--- config.mk ---
export PLATFORM = ihp-sg13g2
export DESIGN_NAME = seg_scan_mux
export DESIGN_NICKNAME = d
export VERILOG_FILES = /design/src/rtl/seg_scan_pkg.sv /design/src/rtl/scan_tick.sv /design/src/rtl/seg_scan_mux.sv
export SDC_FILE = /design/constraint.sdc
export NUM_CORES = 1
export LEC_CHECK = 0
export ABC_AREA = 0
export BUFFER_PORTS_ARGS = -buffer_cell sg13g2_buf_2
export CAP_MARGIN = 20
export CELL_PAD_IN_SITES_DETAIL_PLACEMENT = 0
export CELL_PAD_IN_SITES_GLOBAL_PLACEMENT = 1
export CORE_AREA = 20 20 139 142
export CTS_CLUSTER_SIZE = 5
export DETAILED_ROUTE_END_ITERATION = 8
export DIE_AREA = 0 0 159 162
export PLACE_DENSITY_LB_ADDON = 0.1
export SYNTH_ARGS = -nofsm -noshare
export SYNTH_HDL_FRONTEND = slang
export SYNTH_HIERARCHICAL = 1
export SYNTH_SLANG_ARGS = --single-unit
--- constraint.sdc ---
create_clock -name iclk -period 2.5 [get_ports iclk]
set_clock_uncertainty 0.15 [all_clocks]
set_input_delay 0 -clock iclk [delete_from_list [all_inputs] [get_ports iclk]]
set_output_delay 0 -clock iclk [all_outputs]
set_load 0.1 [all_outputs]
--- src/rtl/seg_scan_pkg.sv ---
// Shared definitions for the multiplexed seven-segment scanner: digit count,
// slot phase and digit-enable encoding helpers.
package seg_scan_pkg;

    localparam int DIGITS = 4;

    typedef enum logic {
        PH_BLANK = 1'b0,
        PH_SHOW  = 1'b1
    } phase_t;

    function automatic logic [DIGITS-1:0] an_onehot(input logic [1:0] idx, input bit active_low);
        logic [DIGITS-1:0] oh;
        oh = 4'b0001 << idx;
        return active_low ? ~oh : oh;
    endfunction

    function automatic logic [DIGITS-1:0] an_off(input bit active_low);
        return active_low ? 4'b1111 : 4'b0000;
    endfunction

endpackage

--- src/rtl/scan_tick.sv ---
// Digit-slot timer: counts 0..DIV-1 per slot and flags the slot end and the
// visible (post-blanking) part of the slot.
module scan_tick #(
    parameter int DIV   = 50000,
    parameter int BLANK = 500,
    parameter int CW    = (DIV > 1) ? $clog2(DIV) : 1
) (
    input  logic          clk,
    input  logic          rst_b,
    output logic [CW-1:0] cnt,
    output logic          slot_end,
    output logic          in_show
);

    // The snapshot edge at cnt==0 must always land in blanking.
    generate
        if (BLANK < 1 || BLANK > DIV - 1) begin : g_bad_blank
            $error("scan_tick: BLANK must be in 1..DIV-1");
        end
    endgenerate

    assign slot_end = (cnt == CW'(DIV - 1));
    assign in_show  = (cnt >= CW'(BLANK));

    always_ff @(posedge clk) begin
        if (!rst_b) begin
            cnt <= '0;
        end else if (slot_end) begin
            cnt <= '0;
        end else begin
            cnt <= cnt + 1'b1;
        end
    end

endmodule

--- src/rtl/seg_scan_mux.sv ---
// Four-digit seven-segment scan multiplexer with per-frame input snapshot and
// blanking gap. Optional brightness dimming is enabled by SEG_SCAN_DIM_EN.
module seg_scan_mux
    import seg_scan_pkg::*;
#(
    parameter int           N             = 7,
    parameter int           DIV           = 50000,
    parameter int           BLANK         = 500,
    parameter logic [N-1:0] SEG_OFF       = 7'h7F,
    parameter bit           AN_ACTIVE_LOW = 1'b1
) (
    input  logic              iclk,
    input  logic              irst,
    input  logic [N-1:0]      iSeg1,
    input  logic [N-1:0]      iSeg2,
    input  logic [N-1:0]      iSeg3,
    input  logic [N-1:0]      iSeg4,
`ifdef SEG_SCAN_DIM_EN
    input  logic [1:0]        iBright,
`endif
    output logic [N-1:0]      oSeg,
    output logic [DIGITS-1:0] oAn,
    output logic              oFrame
);

    localparam int CW = (DIV > 1) ? $clog2(DIV) : 1;

    logic [CW-1:0] cnt;
    logic          slot_end;
    logic          in_show;
    logic [1:0]    idx;
    logic [N-1:0]  snap [DIGITS];
    logic          snap_edge;
    logic          lit;
    phase_t        ph;

    scan_tick #(
        .DIV   (DIV),
        .BLANK (BLANK),
        .CW    (CW)
    ) u_tick (
        .clk      (iclk),
        .rst_b    (irst),
        .cnt      (cnt),
        .slot_end (slot_end),
        .in_show  (in_show)
    );

    assign snap_edge = (cnt == '0) && (idx == 2'd0);

`ifdef SEG_SCAN_DIM_EN
    logic [1:0]  bright_r;
    logic [31:0] lit_len;
    logic [31:0] show_off;

    // Lit window is a prefix of SHOW; the remainder is dark like BLANK.
    always_comb begin
        lit_len  = 32'(((DIV - BLANK) * (int'(bright_r) + 1)) / 4);
        show_off = 32'(cnt) - 32'(BLANK);
        lit      = in_show && (show_off < lit_len);
    end

    always_ff @(posedge iclk) begin
        if (!irst) begin
            bright_r <= 2'b11;
        end else if (snap_edge) begin
            bright_r <= iBright;
        end
    end
`else
    assign lit = in_show;
`endif

    assign ph = lit ? PH_SHOW : PH_BLANK;

    always_ff @(posedge iclk) begin
        if (!irst) begin
            idx    <= 2'd0;
            oSeg   <= SEG_OFF;
            oAn    <= an_off(AN_ACTIVE_LOW);
            oFrame <= 1'b0;
            for (int k = 0; k < DIGITS; k++) begin
                snap[k] <= SEG_OFF;
            end
        end else begin
            if (slot_end) begin
                idx <= idx + 2'd1;
            end
            if (snap_edge) begin
                snap[0] <= iSeg1;
                snap[1] <= iSeg2;
                snap[2] <= iSeg3;
                snap[3] <= iSeg4;
            end
            oFrame <= snap_edge;
            if (ph == PH_SHOW) begin
                oSeg <= snap[idx];
                oAn  <= an_onehot(idx, AN_ACTIVE_LOW);
            end else begin
                oSeg <= SEG_OFF;
                oAn  <= an_off(AN_ACTIVE_LOW);
            end
        end
    end

endmodule

==> impl_metrics.csv <==
group,metric,value,unit
outcome,status,"finished, violations left",
outcome,violations,"max-fanout violations",
floorplan,initial_utilization,34.7,%
logic_synthesis,netlist.area_leader.share,59.0,%
layout,layout_common_cells,"67 x inv_1, 58 x dfrbpq_1, 58 x tiehi, 41 x buf_2, 34 x dlygate4sd3_1",
route,totalWireLength,8190,um
clock_network,insertion_delay,0.33,ns
floorplan,dieArea,25800,um2
logic_synthesis,synth_cells,257,
power_and_ir_drop,pwr-share-seq,58.6,%
critical_path,cp_cell_sequence,"nor4_2 > and4_1 > a21oi_1 > buf_1 > a22oi_1 > dlygate4sd3_1",
timing,grt_setup_unrepaired,"no",
layout,areaGrowthSynthToFinish,35.9,%
floorplan,io_pins,42,
global_routing,grt-ovfl-total,0,
critical_path,path_class,"reg2reg",
timing,hold_violations,0,
clock_network,root_buffer,"buf_4",
critical_path,cp_max_fo,8,
power_and_ir_drop,p_clk_share,35.0,%
layout,final_util,47.1,%
layout,layout_commonest_cell,"inv_1",
clock_network,postCtsSetupBuffers,0,
clock_network,cts_tree,"done",
hold_path,min-delay-path-class,"in2reg",
placement,gp_congestion,0.502,
floorplan,dieWidth,159,um
critical_path,rrSetupSlack,0.71,ns
placement,dpl.hpwl,6010,um
layout,nets,441,
global_routing,grt_pass1_wl,13700,um
logic_synthesis,ys_seq_area_share,59.0,%
clock_network,cts.clk_slew.worst_paths,0.03,ns
route,routedWlPerCell,19.7,um
critical_path,r2r_cells,6,
critical_path,arrival,1.85,ns
floorplan,rows,31,
critical_path,r2r_end,"snap[3][3]",
logic_synthesis,synth_area,4820,um2
logic_synthesis,yosysUniqueCellTypes,25,
floorplan,core_area,13900,um2
critical_path,crit_slowest_cell,"dlygate4sd3_1",
power_and_ir_drop,p_sw_share,16.2,%
layout,fillers,828,
clock_network,cts_resized,0,
floorplan,die_y,162,um
power_and_ir_drop,combPwrFrac,6.4,%
placement,place_area,5570,um2
layout,antenna_cells,0,
timing,post-route-min-period,1.79,ns
critical_path,slowest_delay,0.39,ns
clock_network,cts_buffers,17,
clock_network,clock_sinks,58,
power_and_ir_drop,ir_drop,5170,uV
timing,setup_tns,0,ns
critical_path,startpoint_type,"flop",
floorplan,nWellTaps,0,
job,maxCapViolations,0,
global_routing,grt_usage,4.75,%
route,drtIter0Drc,77,
critical_path,regToRegStartpoint,"idx[0]",
route,vias_per_cell,5.07,
hold_path,hold_start,"iSeg1[3]",
route,ant_nets,0,
route,vias,2105,
timing,setup_viol,0,
logic_synthesis,synth_seq_cells,58,
route,firstDrtPassIters,4,
global_routing,antenna_found_initial,0,
clock_network,cts_max_path_buffers,2,
power_and_ir_drop,power_switching,0.350,mW
timing,slew_viol_final,0,
critical_path,required,2.56,ns
logic_synthesis,yosys.area.top_type,"dfrbpq_1",
power_and_ir_drop,powerDensity,330,nW/um2
logic_synthesis,postSynthAreaPerCell,18.7,um2
global_routing,grt_max_degree,17,
clock_network,htreeDepth,4,
hold_path,worstHoldEndpoint,"snap[0][3]",
global_routing,grt_pass1_vias,2267,
logic_synthesis,synth_area_leaders,"dfrbpq_1 59%, inv_1 6.9%, a22oi_1 6.3%, mux4_1 5.5%, xnor2_1 3.6%",
timing,period_share,71.5,%
timing,slew_headroom,84.7,%
timing,drv_fanout,1,
power_and_ir_drop,p_int,1.81,mW
power_and_ir_drop,power,2.16,mW
timing,fmax,559,MHz
route,drc,0,
placement,portBuffers,41,
timing,tightestPinTransition,0.383,ns
layout,fin_area,6550,um2
logic_synthesis,ys_warn_count,4,
hold_path,min_path_cells,4,
critical_path,cp-end-kind,"flop",
power_and_ir_drop,p_leak,497,nW
layout,drive_gt1_share,14.5,%
==> synthesized netlist by cell type <==
cell type,count
a21oi_1,1
nor4_1,9
buf_8,3
inv_1,61
nand2_1,9
or2_1,7
xnor2_1,12
tiehi,2
nor4_2,1
dfrbpq_1,58
o21ai_1,3
buf_1,5
mux4_1,7
a22oi_1,28
xor2_1,5
nor3_1,3
nor2b_1,1
or4_1,1
buf_4,1
and2_1,2
nand4_1,8
nor3_2,1
and4_1,2
nor2_1,23
nand3_1,4
==> state kept, by name, summed over array words and instances (netlist names) <==
| name | cells |
|---|---|
| oFrame | 1 |
| oSeg | 7 |
| oAn | 4 |
| snap | 28 |
| u_tick/cnt | 16 |
| idx | 2 |
==> critical path: cells and delay by family, from the launching register on <==
family                 cells  cell delay [ns]
AO/OA/AOI/OAI              2             0.31
buffers and inverters      2             0.60
flip-flops                 1             0.24
AND/OR/NAND/NOR            2             0.37
==> power by group through the flow <==
stage | Sequential (mW) | Clock [mW] | Combinational [mW]
global placement | 1.28 | 0 | 0.101
CTS | 1.27 | 0.779 | 0.139
floorplan | 1.27 | 0 | 0.0703
global route | 1.27 | 0.822 | 0.156
detailed placement | 1.28 | 0 | 0.102
finish | 1.26 | 0.756 | 0.139
==> layer usage <==
metal	wire (um)	global-route usage [%]	vias up	part of all wire, %
Metal1	-	-	1156	-
Metal5	0	0	-	0
Metal2	4360	11.7	941	53
Metal4	28	0	0	0.34
Metal3	3800	7.82	8	46
==> repair_timing <==
action                                  4_1_cts  5_1_grt
hold endpoints to repair                     51        0
endpoints found under the setup margin        0        0
hold buffers                                 34        0
==> worst max-delay path by stage <==
| stage | to | slack, ns | depth (start not counted) | from |
|---|---|---|---|---|
| finish | snap[3][3] | 0.71 | 6 | idx[0] |
| CTS | snap[3][3] | 0.69 | 6 | idx[0] |
| global route | snap[3][3] | 0.56 | 6 | u_tick/cnt[2] |
| global placement | snap[2][3] | 0.81 | 6 | idx[0] |
| floorplan | u_tick/cnt[13] | 1.19 | 6 | u_tick/cnt[1] |
| detailed placement | snap[0][2] | 0.82 | 6 | idx[0] |
==> cell families after synthesis <==
logic type                after synthesis  share of synthesized area, %
xor gates and xnor gates               17                          5.12
muxes                                   7                          5.54
AOI/OAI and AO/OA                      32                          7.06
and+or+nand+nor                        71                          13.6
buffers and inverters                  70                          9.42
other                                   2                         0.301
DFF                                    58                          59.0
==> layout make-up <==
type	count	area (um2)	share of cell area (%)
Clock buffer	17	392	5.99
Clock inverter	6	32.7	0.499
Inverter	61	332	5.07
Multi-Input combinational cell	127	1510	23.0
Sequential cell	58	2840	43.4
Tie cell	58	421	6.43
Timing Repair Buffer	88	1020	15.6
==> through the flow <==
stage / instances / worst slack [ns] / hold slack, ns
CTS: 415 / 0.693 / 0.0399
floorplan: 313 / 1.19 / -0.0635
global route: 415 / 0.563 / 0.0344
global placement: 358 / 0.808 / 0.0118
finish: 415 / 0.712 / 0.0579
detailed placement: 358 / 0.816 / 0.0141
Power figures use the tool's default switching activity.
